`src/rtl/ex_multicycle_unit.sv`:
```
// Execute-stage multi-cycle unit: unsigned WIDTHxWIDTH multiply (LSB-first
// shift-add) and unsigned WIDTH/WIDTH divide (MSB-first restoring), one
// iteration per clock. It stalls fetch/decode while it works.
//
// Handshake: an op is accepted on a rising edge when the unit is IDLE or DONE,
// start=1 and function_in is FUNC_MUL or FUNC_DIV. stall is high in that same
// cycle and for every BUSY cycle. The upstream D/E buffer therefore holds the
// next instruction until the unit reaches DONE. result_valid is a single-cycle
// pulse in DONE. The result fields keep their values until the next DONE.
module ex_multicycle_unit #(
    parameter int         WIDTH    = 16,
    parameter logic [3:0] FUNC_MUL = 4'b1000,
    parameter logic [3:0] FUNC_DIV = 4'b1001
) (
    input  logic             clk,
    input  logic             rst,
    input  logic             start,
    input  logic [3:0]       function_in,
    input  logic [WIDTH-1:0] readData1_in,
    input  logic [WIDTH-1:0] readData2_in,
    input  logic [2:0]       writeAdd_in,
    output logic             stall,
    output logic             result_valid,
    output logic [WIDTH-1:0] result_lo,
    output logic [WIDTH-1:0] result_hi,
    output logic [2:0]       writeAdd_out,
    output logic             div_by_zero
);

    localparam int CW = $clog2(WIDTH);
    localparam logic [CW-1:0] LAST_ITER = CW'(WIDTH - 1);

    localparam logic [1:0] S_IDLE = 2'd0;
    localparam logic [1:0] S_BUSY = 2'd1;
    localparam logic [1:0] S_DONE = 2'd2;

    logic [1:0]         state_q, state_d;
    logic [CW-1:0]      cnt_q, cnt_d;
    logic               is_div_q, is_div_d;
    logic [2*WIDTH-1:0] mcand_q, mcand_d;     // multiplicand, shifted left each step
    logic [WIDTH-1:0]   shreg_q, shreg_d;     // mul: multiplier; div: dividend -> quotient
    logic [WIDTH-1:0]   divisor_q, divisor_d;
    logic [2*WIDTH-1:0] prod_q, prod_d;
    logic [WIDTH:0]     rem_q, rem_d;
    logic [2:0]         dest_q, dest_d;
    logic [WIDTH-1:0]   lo_q, lo_d;
    logic [WIDTH-1:0]   hi_q, hi_d;
    logic [2:0]         wa_q, wa_d;
    logic               dbz_q, dbz_d;

    logic               accept;
    logic [2*WIDTH-1:0] prod_step;
    logic [WIDTH:0]     rem_shift;
    logic [WIDTH+1:0]   trial;
    logic [WIDTH:0]     rem_step;
    logic [WIDTH-1:0]   quot_step;

    // Accept decode and one iteration of each datapath
    always_comb begin
        accept    = (state_q != S_BUSY) && start &&
                    ((function_in == FUNC_MUL) || (function_in == FUNC_DIV));
        prod_step = shreg_q[0] ? (prod_q + mcand_q) : prod_q;
        rem_shift = {rem_q[WIDTH-1:0], shreg_q[WIDTH-1]};
        trial     = {1'b0, rem_shift} - {2'b00, divisor_q};
        // A negative trial difference means the divisor did not fit: restore
        rem_step  = trial[WIDTH+1] ? rem_shift : trial[WIDTH:0];
        quot_step = {shreg_q[WIDTH-2:0], ~trial[WIDTH+1]};
    end

    // Next-state, operand capture, iteration and result registration
    always_comb begin
        state_d   = state_q;
        cnt_d     = cnt_q;
        is_div_d  = is_div_q;
        mcand_d   = mcand_q;
        shreg_d   = shreg_q;
        divisor_d = divisor_q;
        prod_d    = prod_q;
        rem_d     = rem_q;
        dest_d    = dest_q;
        lo_d      = lo_q;
        hi_d      = hi_q;
        wa_d      = wa_q;
        dbz_d     = dbz_q;
        case (state_q)
            S_IDLE, S_DONE: begin
                if (accept) begin
                    state_d   = S_BUSY;
                    cnt_d     = '0;
                    is_div_d  = (function_in == FUNC_DIV);
                    mcand_d   = {{WIDTH{1'b0}}, readData1_in};
                    shreg_d   = (function_in == FUNC_DIV) ? readData1_in : readData2_in;
                    divisor_d = readData2_in;
                    prod_d    = '0;
                    rem_d     = '0;
                    dest_d    = writeAdd_in;
                end else begin
                    state_d = S_IDLE;
                end
            end
            S_BUSY: begin
                cnt_d = cnt_q + 1'b1;
                if (is_div_q) begin
                    shreg_d = quot_step;
                    rem_d   = rem_step;
                end else begin
                    prod_d  = prod_step;
                    mcand_d = mcand_q << 1;
                    shreg_d = shreg_q >> 1;
                end
                if (cnt_q == LAST_ITER) begin
                    state_d = S_DONE;
                    lo_d    = is_div_q ? quot_step : prod_step[WIDTH-1:0];
                    hi_d    = is_div_q ? rem_step[WIDTH-1:0] : prod_step[2*WIDTH-1:WIDTH];
                    wa_d    = dest_q;
                    dbz_d   = is_div_q && (divisor_q == '0);
                end
            end
            default: state_d = S_IDLE;
        endcase
    end

    // State and datapath registers; reset discards any in-flight op
    always_ff @(posedge clk or posedge rst) begin
        if (rst) begin
            state_q   <= S_IDLE;
            cnt_q     <= '0;
            is_div_q  <= 1'b0;
            mcand_q   <= '0;
            shreg_q   <= '0;
            divisor_q <= '0;
            prod_q    <= '0;
            rem_q     <= '0;
            dest_q    <= '0;
            lo_q      <= '0;
            hi_q      <= '0;
            wa_q      <= '0;
            dbz_q     <= 1'b0;
        end else begin
            state_q   <= state_d;
            cnt_q     <= cnt_d;
            is_div_q  <= is_div_d;
            mcand_q   <= mcand_d;
            shreg_q   <= shreg_d;
            divisor_q <= divisor_d;
            prod_q    <= prod_d;
            rem_q     <= rem_d;
            dest_q    <= dest_d;
            lo_q      <= lo_d;
            hi_q      <= hi_d;
            wa_q      <= wa_d;
            dbz_q     <= dbz_d;
        end
    end

    // Outputs: stall covers BUSY plus the accepting cycle
    always_comb begin
        stall        = (state_q == S_BUSY) || accept;
        result_valid = (state_q == S_DONE);
        result_lo    = lo_q;
        result_hi    = hi_q;
        writeAdd_out = wa_q;
        div_by_zero  = dbz_q;
    end

endmodule
```
`config.mk`:
```
export PLATFORM = asap7
export DESIGN_NAME = ex_multicycle_unit
export DESIGN_NICKNAME = d
export VERILOG_FILES = /design/src/rtl/ex_multicycle_unit.sv
export SDC_FILE = /design/constraint.sdc
export NUM_CORES = 1
export LEC_CHECK = 0
export ABC_AREA = 1
export BUFFER_PORTS_ARGS = -buffer_cell BUFx3_ASAP7_75t_R
export CORE_ASPECT_RATIO = 0.8
export CORE_MARGIN = 2
export CORE_UTILIZATION = 55
export CORNER = WC
export DETAILED_ROUTE_END_ITERATION = 8
export GPL_ROUTABILITY_DRIVEN = 0
export HOLD_SLACK_MARGIN = 15.0
export PLACE_DENSITY = 0.75
export SLEW_MARGIN = 20
export SYNTH_ARGS = -nofsm -noshare
export SYNTH_HDL_FRONTEND = slang
export SYNTH_SLANG_ARGS = --single-unit
export TNS_END_PERCENT = 20
```
`constraint.sdc`:
```
# times in ps, capacitances in fF
create_clock -name clk -period 1110 [get_ports clk]
set_input_delay 55.5 -clock clk [delete_from_list [all_inputs] [get_ports clk]]
set_output_delay 55.5 -clock clk [all_outputs]
set_load 0.5 [all_outputs]
```
After elaboration in Yosys (flattened, before gate mapping)

Index checks and enable logic that the tools add are counted.

Flip-flop bits (word level): 158
Bits in latches: 0
RAM bits: 0
Bits in read-only memories: 0
Input bits: 42
Output and inout port bits: 38
Word-level logic and storage cells: 63
Memories: 0

$add $sub $neg: 3
Multiply operators: 0
Div/mod/pow operators: 0
Magnitude comparators: 0
Equality and inequality tests: 10
Shift-type cells: 0
Multiplexer cells: 22
Bitwise operators: 1
Reductions and logical operators: 14

Operator list:

| cell                                                                    | count |
|---|---|
| 32-bit two-way mux                                                      | 5 |
| 16-bit two-way mux                                                      | 8 |
| 32-bit case mux with 2 select lines                                     | 2 |
| 16-bit case mux with 2 select lines                                     | 2 |
| 32-bit adder                                                            | 1 |
| 17-bit by 16-bit subtractor with 18-bit output                          | 1 |
| 16-bit zero test                                                        | 1 |
| 4-bit == test, second input constant                                    | 3 |
| 2-bit inequality test, second input constant                            | 4 |
| 4-bit case mux with 2 select lines                                      | 1 |
| 2-bit AND reduction                                                     | 3 |
| 3-bit AND reduction                                                     | 2 |
| 4-bit by 1-bit adder with 4-bit output, second input constant           | 1 |
| 4-bit two-way mux                                                       | 1 |
| 2-bit case mux with 2 select lines                                      | 1 |
| 1-bit logical AND                                                       | 3 |
| 2-bit by 1-bit == test with 1-bit output, second input constant         | 1 |
| 2-bit == test, second input constant                                    | 1 |
| 2-bit zero test                                                         | 1 |
| 1-bit logical OR                                                        | 2 |
| 2-bit two-way mux                                                       | 1 |
| 2-bit by 1-bit inequality test with 1-bit output, second input constant | 1 |
| 2-bit nonzero test                                                      | 1 |
| 2-bit OR reduction                                                      | 1 |
| other kinds (2)                                                         | 2 |

Longest topological paths before layout

Gate-level depths: netlist of the first run.

Depth in word-level cells: 5
Gate-level depth with buffers: 14
Mapped depth without buffers: 13

Least setup slack after synthesis of the first run

OpenSTA, ideal clock, no wires.

Path type: register to register
Start point: reg mcand_q[1]
End point: reg prod_q[14]
Library setup time: 40.6 ps
Arrival: 486.7 ps
Path slack: 582.7 ps
Stages on the path, launching flop included: 13
Buffers on the path: 0
Cells stage by stage: DFFASRHQNx1 INVx1 FAx1 INVx1 NAND2x1 AOI21x1 AOI21x1 NOR2x1 INVx2 NAND2x1 OA21x2 AO21x1 OAI22x1

Longest elaborated chain between the ends: 4

RTL lines:

| what                                | RTL line | source |
|---|---|---|
| start, declared                     | 40       | `logic [2*WIDTH-1:0] mcand_q, mcand_d;` |
| start signal, assigned              | 143      | `mcand_q <= mcand_d;` |
| 32-bit adder                        | 62       | `prod_step = shreg_q[0] ? (prod_q + mcand_q) : prod_q;` |
| 32-bit two-way mux                  | 62       |  |
| 32-bit two-way mux                  | 103      | `if (is_div_q) begin` |
| 32-bit case mux with 2 select lines | 85       | `case (state_q)` |
| end signal, assigned                | 146      | `prod_q <= prod_d;` |
| end, declared                       | 43       | `logic [2*WIDTH-1:0] prod_q, prod_d;` |

No other way between the ends. The select of a mux whose other input is x is not followed.
A chain may end at the register's enable or synchronous reset.

Final worst setup path of the first run

Start point: reg state_q[0]
End point: reg rem_q[15]

Longest elaborated chain between the ends: 5
Elaborated cells on any way between the ends: 12

RTL lines:

| what                                             | RTL line | source |
|---|---|---|
| start, declared                                  | 37       | `logic [1:0] state_q, state_d;` |
| start signal, assigned                           | 140      | `state_q <= state_d;` |
| 2-bit by 1-bit inequality test with 1-bit output | 60       | `accept = (state_q != S_BUSY) && start &&` |
| 1-bit logical AND (2 in series)                  | 60       |  |
| 2-bit inequality test (no source line)           | n/a      |  |
| 3-bit AND reduction (no source line)             | n/a      |  |
| end signal, assigned                             | 147      | `rem_q <= rem_d;` |
| end, declared                                    | 44       | `logic [WIDTH:0] rem_q, rem_d;` |

Several ways; a longest one is shown, not always the timed one.

==> results.py, run 1 <==
metrics = {
    "run_status": {
        "status": "finished, final reports clean",
    },
    "synthesis": {
        "ys.flop_type": "DFFASRHQNx1",
        "synth.ff_latch_count": 158,
        "ys_seq_area_share_pct": 32.9,
        "yosys.cell_types.count": 44,
        "synth_common_cells": "240 x INVx1, 158 x DFFASRHQNx1, 152 x NOR2x1, 114 x AO21x1, 109 x OAI21x1",
        "synth.top_cell.area_share_pct": 32.9,
        "async_reset_ff_share_pct": 100,
        "postSynthCellCount": 1422,
        "synth_warnings": 1,
        "synth_area_leaders": "DFFASRHQNx1 33%, NOR2x1 7.3%, OAI21x1 7.0%",
        "synth_most_common_cell": "INVx1",
        "synth.avg_cell_area_um2": 0.128,
        "syn_area_um2": 182,
        "yosys.area.top_type": "DFFASRHQNx1",
    },
    "power_and_ir_drop": {
        "seqPwrFrac_pct": 24.6,
        "p_leak_nw": 2150,
        "netSwitchingPower_mw": 0.499,
        "p_per_area_mw_per_mm2": 5060,
        "clock_power_share_pct": 11.2,
        "intPower_mw": 0.545,
        "vdd_drop_max_mv": 4.83,
        "p_comb_share_pct": 64.2,
        "swShare_pct": 47.7,
    },
    "worst_setup_path": {
        "crit_chain": "BUFx6f > INVx1 > BUFx2 > AND3x1 > NOR2x1 > INVx1 > OAI22x1",
        "slowest_delay_ps": 137,
        "worst_ep_required_time_ps": 1226,
        "worstSetupPathType": "reg -> reg",
        "cpMostUsedCell": "INVx1",
        "cp_max_fo": 17,
        "endpoint_kind": "flop",
        "cp-start-kind": "flop",
        "cp.arrival_ps": 816,
        "critPathSlowestCell": "DFFASRHQNx1",
    },
    "clocking": {
        "ctsHoldBuffers": 72,
        "clockBufferDepth": 2,
        "ctsResizeCount": 0,
        "cts.sink_count": 158,
        "post-cts-setup-buffer-count": 0,
        "clk_pin_slew_ps": 25,
        "root_buffer": "BUFx4",
        "htreeDepth": 4,
        "numCtsBuffers": 17,
        "cts_tree": "done",
        "clkLatencyLatePin_ps": 130,
    },
    "timing": {
        "setup_tns_ps": 0,
        "slew_headroom_pct": 23.2,
        "setup_viol": 0,
        "fin_hold_ws_ps": 22.0,
        "clock_skew_ps": 9.03,
        "max_freq_mhz": 1430,
        "rsz0062_at_grt": "false",
        "tightest_slew_ps": 246,
        "min_period_ps": 701,
        "hold_viol_final": 0,
        "drv_slew": 0,
        "fin_crit_sh_pct": 63.1,
    },
    "detailed_routing": {
        "wl_m3_mm": 1.97,
        "drt-m2-wl_mm": 1.59,
        "routed_via_density": 7.51,
        "ant_nets": 0,
        "drc": 0,
        "drt_iter0_drc": 394,
        "vias": 13800,
        "dr.pass1.iters": 4,
        "routed_wl_mm": 4.26,
        "wl_m4_um": 600,
        "wl_per_cell_um": 2.32,
    },
    "layout": {
        "final_nets": 1751,
        "area_growth_pct": 13.6,
        "drive_gt1_share_pct": 25.4,
        "num_antenna_cells": 0,
        "nFillCells": 1739,
    },
    "grt": {
        "overflow": 0,
        "grt_use_total_pct": 10.3,
        "grt_max_degree": 75,
        "grt_pass1_vias": 12100,
        "grt_pass1_wl_mm": 6.49,
    },
    "floorplan": {
        "start_util_pct": 56.4,
        "rows": 59,
        "coreArea_um2": 323,
        "die_x_um": 24.3,
        "io-pin-count": 80,
        "die_y_um": 20.3,
        "die-area_um2": 493,
    },
    "min_path": {
        "hp-class": "in -> reg",
    },
    "place": {
        "hpwl_mm": 3.30,
        "port_buffers": 79,
    },
    "flow_run": {
        "cap_violations": 0,
    },
}
-- cell type report --
| class | count | area (um^2) | area share, % |
|---|---|---|---|
| clock buffer | 21 | 3.99 | 1.93 |
| multi-input combinational | 947 | 105 | 50.9 |
| sequential | 158 | 59.9 | 29.0 |
| clock inverter | 10 | 1.20 | 0.579 |
| tap | 118 | 3.44 | 1.67 |
| timing repair buffer | 175 | 14.8 | 7.14 |
| tie | 158 | 6.91 | 3.34 |
| inverter | 250 | 11.2 | 5.44 |
-- layer usage --
layer | global-route usage, % | share of wire, % | vias up
M4 | 3.55 | 14 | 75
M6 | 0 | 0 | 0
M7 | 0 | 0 | -
M3 | 19.3 | 46 | 1036
M5 | 2.17 | 2.5 | 0
M2 | 25.5 | 37 | 7643
M1 | - | - | 5048
-- final timing paths --
check	from	cells past startpoint	slack [ps]	to
setup / recovery	state_q[0]	7	409	rem_q[15]
hold / removal	readData1_in[15]	4	22	mcand_q[15]
setup reg to reg	state_q[0]	7	409	rem_q[15]
hold reg to reg	result_lo[4]	1	84	result_lo[4]
max in group asynchronous	rst	8	794	result_lo[1]
min in group asynchronous	rst	5	46	result_lo[7]
-- cell usage in the layout, fill, tap and decap left out, types with 17 or more instances in the layout --
master and n:
INVx1 234, DFFASRHQNx1 158, TIEHIx1 158, NOR2x1 152, AO21x1 114, OAI21x1 109
NAND2x1 105, BUFx2 87, BUFx3 81, AOI21x1 80, XOR2x2 47, AND2x2 46
AND3x1 42, OAI22x1 28, MAJx2 26, AO22x1 21, NAND2x2 19, AO221x1 19
XNOR2x2 18, OA21x2 17, BUFx10 17
-- stage by stage --
stage               worst slack [ps]  util, %  power (mW)  cell area, um^2  instances
finish                           409     64.0        1.05              207       1837
global placement                 372     60.3       0.913              195       1723
floorplan                        298        -       0.841              189       1579
detailed placement               355     60.3       0.920              195       1723
global route                     384     64.0        1.09              207       1837
CTS                              350     63.6        1.04              205       1826
-- state kept, by name (all words and copies together), names as in the netlist, 2 cells and up --
signal and flops:
cnt_q 4, mcand_q 32, rem_q 16, shreg_q 16, prod_q 32, dest_q 3
result_hi 16, state_q 2, result_lo 16, divisor_q 16, writeAdd_out 3
-- kinds of logic after synthesis --
group,share of synthesized area [%]
AO/OA/AOI/OAI,27.8
AND/OR/NAND/NOR,21.6
buffers and inverters,9.21
flip-flops,32.9
XOR/XNOR,6.31
adder cells (fa/ha/maj),2.10
other,0.0241
-- power by group through the flow --
stage	registers, mW	clock network (mW)	logic, mW
floorplan	0.247	0	0.594
detailed placement	0.261	0	0.659
CTS	0.259	0.118	0.665
global route	0.261	0.122	0.703
finish	0.257	0.117	0.672
global placement	0.260	0	0.653
-- worst max-delay path: cells and delay by family (launching register included) --
family,cells,cell delay (ps)
and+or+nand+nor,2,264
DFF,1,137
buffers and inverters,4,247
AOI/OAI and AO/OA,1,29
No activity file was read; power rests on OpenSTA's default activity.
==> inputs of run 2 (changes only) <==
==> constraint.sdc (replaced) <==
# times in ps, capacitances in fF
create_clock -name clk -period 670 [get_ports clk]
set_input_delay 33.5 -clock clk [delete_from_list [all_inputs] [get_ports clk]]
set_output_delay 33.5 -clock clk [all_outputs]
set_load 0.5 [all_outputs]
==> run 2 against run 1 <==
Utilization increased by 1.2 points. Sequential power rose by 64%. Highest routed layer unchanged. Largest cell class unchanged. Critical path depth increased by 5. Final area increased by 1.8%.
==> results.py, run 2 (same netlist as run 1, synthesis figures left out) <==
metrics = {
    "layout": {
        "reg.largest.list": "mcand_q (32), prod_q (32)",
        "layout.cells.most_common": "INVx1",
        "drive_gt1_share_pct": 27.1,
        "multi_input_area_um2": 105,
        "num_antenna_cells": 0,
        "final_nets": 1789,
        "finalInstanceArea_um2": 210,
        "regArea_um2": 59.9,
        "mostFrequentLayoutCells": "234 x INVx1, 158 x DFFASRHQNx1, 158 x TIEHIx1",
        "area_growth_pct": 15.7,
        "nFillCells": 1659,
    },
    "detailed_routing": {
        "wl_m4_um": 625,
        "dr.pass1.iters": 4,
        "drt_iter0_drc": 332,
        "wl_per_cell_um": 2.37,
        "wl_m3_mm": 2.16,
        "routed_via_density": 7.49,
        "highest_layer": "M5",
        "drt-m2-wl_mm": 1.57,
        "drc": 0,
        "routed_wl_mm": 4.45,
        "ant_nets": 0,
        "vias": 14100,
    },
    "timing": {
        "min_period_ps": 602,
        "fin_hold_ws_ps": 21.1,
        "hold_viol_final": 0,
        "fin_crit_sh_pct": 89.8,
        "max_freq_mhz": 1660,
        "clock_skew_ps": 8.69,
        "slew_headroom_pct": 21.9,
        "rsz0062_at_grt": "false",
        "setup_tns_ps": 0,
        "tightest_slew_ps": 250,
        "drv_slew": 0,
        "setup_viol": 0,
    },
    "worst_setup_path": {
        "endpoint_kind": "flop",
        "worst_ep_required_time_ps": 757,
        "cp-start-kind": "flop",
        "worstSetupPathType": "reg -> reg",
        "cp.arrival_ps": 689,
        "cp_max_fo": 5,
    },
    "power_and_ir_drop": {
        "p_per_area_mw_per_mm2": 8360,
        "vdd_drop_max_mv": 5.05,
        "p_total_mw": 1.76,
        "p_leak_nw": 2210,
    },
    "clocking": {
        "numCtsBuffers": 17,
        "clk_pin_slew_ps": 28,
        "clkLatencyLatePin_ps": 132,
        "htreeDepth": 4,
        "clockBufferDepth": 2,
        "cts_tree": "done",
        "cts.sink_count": 158,
        "root_buffer": "BUFx4",
    },
    "grt": {
        "grt_pass1_wl_mm": 6.76,
        "grt_use_total_pct": 10.7,
        "grt_max_degree": 72,
        "grt_pass1_vias": 12200,
        "overflow": 0,
    },
    "place": {
        "dpl_cell_area_um2": 196,
        "hpwl_mm": 3.34,
        "port_buffers": 79,
    },
    "floorplan": {
        "die_y_um": 20.3,
        "start_util_pct": 56.4,
        "die-area_um2": 493,
        "rows": 59,
        "coreArea_um2": 323,
        "die_x_um": 24.3,
        "io-pin-count": 80,
    },
    "run_status": {
        "status": "finished, final reports clean",
    },
    "flow_run": {
        "cap_violations": 0,
    },
    "min_path": {
        "hp-class": "in -> reg",
    },
}
==> run 2: cell count changes in the layout (fill, tap and decap cells not counted), sizes merged <==
| cell | previous run | this run |
|---|---|---|
| CKINVDC | 1 | 6 |
| BUF | 196 | 233 |
| INV | 259 | 256 |
==> run 2: power breakdown <==
| group | total [mW] | switching [mW] | internal [mW] |
|---|---|---|---|
| combinational | 1.13 | 0.642 | 0.486 |
| clock | 0.207 | 0.0993 | 0.108 |
| sequential | 0.422 | 0.103 | 0.320 |
| total | 1.76 | 0.843 | 0.914 |
==> run 2: worst max-delay path, cell delays in order (launching register included) <==
cell and delay [ps]:
DFFASRHQNx1 124, INVx1 55, FAx1 41, INVx1 29
NAND2x1 22, AOI21x1 40, AOI21x1 44, OAI21x1 49
NAND2x1 32, AO21x1 38, AOI21x1 30, NOR2x1 30
OAI22x1 24
==> run 2: layout make-up <==
| type | instances | share of cell area [%] |
|---|---|---|
| well taps | 118 | 1.64 |
| multi-input cells | 947 | 50.0 |
| tie cells | 158 | 3.28 |
| inverters | 250 | 5.36 |
| flip-flops and latches | 158 | 28.5 |
| clock buffers | 20 | 1.89 |
| repair buffers | 213 | 8.14 |
| clock inverters | 12 | 1.23 |
==> run 2: timing repair <==
action,4_1_cts,5_1_grt
endpoints found under the hold margin,122,17
hold buffers,95,14
setup buffers,0,0
==> run 2: through the flow <==
stage | worst slack (ps) | instances | util, %
2_1_floorplan | 143 | 1579 | -
3_3_place_gp | 97.9 | 1732 | 60.6
3_5_place_dp | 82.2 | 1735 | 60.7
4_1_cts | 74.9 | 1862 | 64.9
5_1_grt | 40.2 | 1876 | 65.2
6_report | 68.1 | 1876 | 65.2
==> run 2: worst paths after layout <==
kind / from / to / slack, ps / cells after the start
setup / recovery: prod_q[1] / prod_q[26] / 68 / 12
hold / removal: readData1_in[9] / mcand_q[9] / 21 / 5
setup reg to reg: prod_q[1] / prod_q[26] / 68 / 12
hold reg to reg: result_lo[5] / result_lo[5] / 85 / 1
max in group asynchronous: rst / rem_q[9] / 550 / 6
min in group asynchronous: rst / result_lo[7] / 36 / 6
==> run 2: routing by layer <==
layer  global-route usage (%)  up-vias
M1                          -     5124
M2                       26.1     7722
M3                       21.1     1120
M4                       3.47       85
M5                       1.71        0
M6                          0        0
M7                          0        -
==> inputs of run 3 (changes only) <==
--- a/config.mk
+++ b/config.mk
@@ -7,14 +7,17 @@
 export LEC_CHECK = 0
 export ABC_AREA = 1
 export BUFFER_PORTS_ARGS = -buffer_cell BUFx3_ASAP7_75t_R
+export CELL_PAD_IN_SITES_DETAIL_PLACEMENT = 0
+export CELL_PAD_IN_SITES_GLOBAL_PLACEMENT = 1
 export CORE_ASPECT_RATIO = 0.8
 export CORE_MARGIN = 2
-export CORE_UTILIZATION = 55
+export CORE_UTILIZATION = 50
 export CORNER = WC
 export DETAILED_ROUTE_END_ITERATION = 8
 export GPL_ROUTABILITY_DRIVEN = 0
+export GPL_TIMING_DRIVEN = 0
 export HOLD_SLACK_MARGIN = 15.0
-export PLACE_DENSITY = 0.75
+export PLACE_DENSITY_LB_ADDON = 0.1
 export SLEW_MARGIN = 20
 export SYNTH_ARGS = -nofsm -noshare
 export SYNTH_HDL_FRONTEND = slang
==> constraint.sdc (replaced) <==
# times in ps, capacitances in fF
create_clock -name clk -period 690 [get_ports clk]
set_input_delay 34.5 -clock clk [delete_from_list [all_inputs] [get_ports clk]]
set_output_delay 34.5 -clock clk [all_outputs]
set_load 0.5 [all_outputs]
==> run 3 against run 2 <==
Final area increased by 1.6%. Maximum frequency shrank 0.50%. Sequential cell count unchanged. Highest routed layer is now M6.
==> results.py, run 3 (same netlist as run 1, synthesis figures left out) <==
metrics = {
    "worst_setup_path": {
        "worst_ep_required_time_ps": 783,
        "r2r_cells": 12,
        "cp_max_fo": 4,
        "endpoint_kind": "flop",
        "cp-start-kind": "flop",
        "worstSetupPathType": "reg -> reg",
        "cp.arrival_ps": 697,
    },
    "layout": {
        "mostFrequentLayoutCells": "239 x INVx1, 158 x DFFASRHQNx1, 158 x TIEHIx1",
        "area_growth_pct": 17.5,
        "drive_gt1_share_pct": 28.2,
        "final_nets": 1824,
        "layout.cells.most_common": "INVx1",
        "fin_cells": 1917,
        "num_antenna_cells": 0,
        "final_util_pct": 60.1,
        "finalInstanceArea_um2": 214,
        "reg.largest.list": "mcand_q (32), prod_q (32)",
    },
    "floorplan": {
        "die_x_um": 25.3,
        "io-pin-count": 80,
        "die-area_um2": 533,
        "rows": 62,
        "start_util_pct": 51.2,
        "coreArea_um2": 355,
        "die_y_um": 21.1,
    },
    "detailed_routing": {
        "wl_per_cell_um": 2.52,
        "routed_wl_mm": 4.84,
        "drc": 0,
        "vias": 14200,
        "ant_nets": 0,
        "dr.pass1.iters": 4,
        "drt_iter0_drc": 314,
        "routed_via_density": 7.43,
    },
    "power_and_ir_drop": {
        "p_per_area_mw_per_mm2": 8140,
        "vdd_drop_max_mv": 8.54,
        "p_leak_nw": 2290,
    },
    "grt": {
        "grt_pass1_vias": 12200,
        "grt_max_degree": 44,
        "grt_use_total_pct": 10.8,
        "grt_pass1_wl_mm": 7.15,
        "overflow": 0,
    },
    "timing": {
        "max_freq_mhz": 1650,
        "setup_viol": 0,
        "slew_headroom_pct": 26.4,
        "drv_slew": 0,
        "hold_viol_final": 0,
        "fin_crit_sh_pct": 87.7,
        "clock_skew_ps": 9.42,
        "rsz0062_at_grt": "false",
        "min_period_ps": 605,
        "tightest_slew_ps": 236,
        "setup_tns_ps": 0,
    },
    "clocking": {
        "ctsResizeCount": 0,
        "htreeDepth": 4,
        "clkLatencyLatePin_ps": 134,
        "cts_tree": "done",
        "clockBufferDepth": 2,
        "ctsHoldBuffers": 90,
        "cts.sink_count": 158,
        "root_buffer": "BUFx4",
        "numCtsBuffers": 17,
        "clk_pin_slew_ps": 27,
        "post-cts-setup-buffer-count": 0,
    },
    "place": {
        "hpwl_mm": 3.82,
        "port_buffers": 79,
        "post-place-cells": 1785,
        "dpl_cell_area_um2": 201,
    },
    "flow_run": {
        "cap_violations": 0,
    },
    "min_path": {
        "hp-class": "in -> reg",
        "min_path_cells": 5,
    },
    "run_status": {
        "status": "finished, final reports clean",
    },
}
-- run 3: cell count changes in the layout (fill, tap and decap cells not counted), moves of 3 or more --
cell	change
BUFx8	+3
INVx1	+5
INVx2	-3
BUFx24	+3
INVx4	+5
BUFx2	+29
-- run 3: final cells by class --
cell class                      instances  area (um^2)
Fill cell                            1994          142
Inverter                              250         11.2
Timing Repair Buffer                  182         15.5
Clock buffer                           23         4.48
Multi-Input combinational cell        947          105
Sequential cell                       158         59.9
Tap cell                              124         3.62
Tie cell                              158         6.91
Buffer                                 66         5.66
Clock inverter                          9         1.27
-- run 3: where the power goes --
part           switching (mW)  leakage [nW]  total [mW]  internal [mW]
combinational           0.639          1860        1.13          0.491
clock                  0.0896           105       0.200          0.111
sequential             0.0965           329       0.407          0.310
-- run 3: path summary, 6_finish.rpt --
kind | start | end | slack, ps
worst min-delay path | function_in[1] | shreg_q[1] | 19
worst max register to register | mcand_q[1] | prod_q[26] | 85
min in group asynchronous | rst | prod_q[9] | 20
worst min register to register | result_lo[4] | result_lo[4] | 83
max in group asynchronous | rst | rem_q[7] | 505
worst max-delay path | mcand_q[1] | prod_q[26] | 85
-- run 3: per-layer routing --
layer  GRT usage [%]  wire length (um)
M2              27.4              1950
M3              20.7              2230
M4              3.24               568
M5              1.38                86
M6                 0                 3
M7                 0                 0
-- run 3: worst max-delay path, cell delays in order (launching register included) --
cell and delay (ps):
DFFASRHQNx1 119, INVx1 56, FAx1 37, INVx1 29
NAND2x1 22, AOI21x1 41, AOI21x1 44, OAI21x1 53
NAND2x1 37, AO21x1 40, AOI21x1 31, NOR2x1 29
OAI22x1 24
-- run 3: metrics by stage --
step | total power, mW | worst slack, ps | hold WS (ps)
2_1_floorplan | 1.35 | 163 | 62.7
4_1_cts | 1.74 | 88.2 | 15.9
6_report | 1.74 | 85.1 | 19.4
3_5_place_dp | 1.53 | 95.5 | 58.0
5_1_grt | 1.81 | 60.5 | 14.8
3_3_place_gp | 1.52 | 98.2 | 83.8
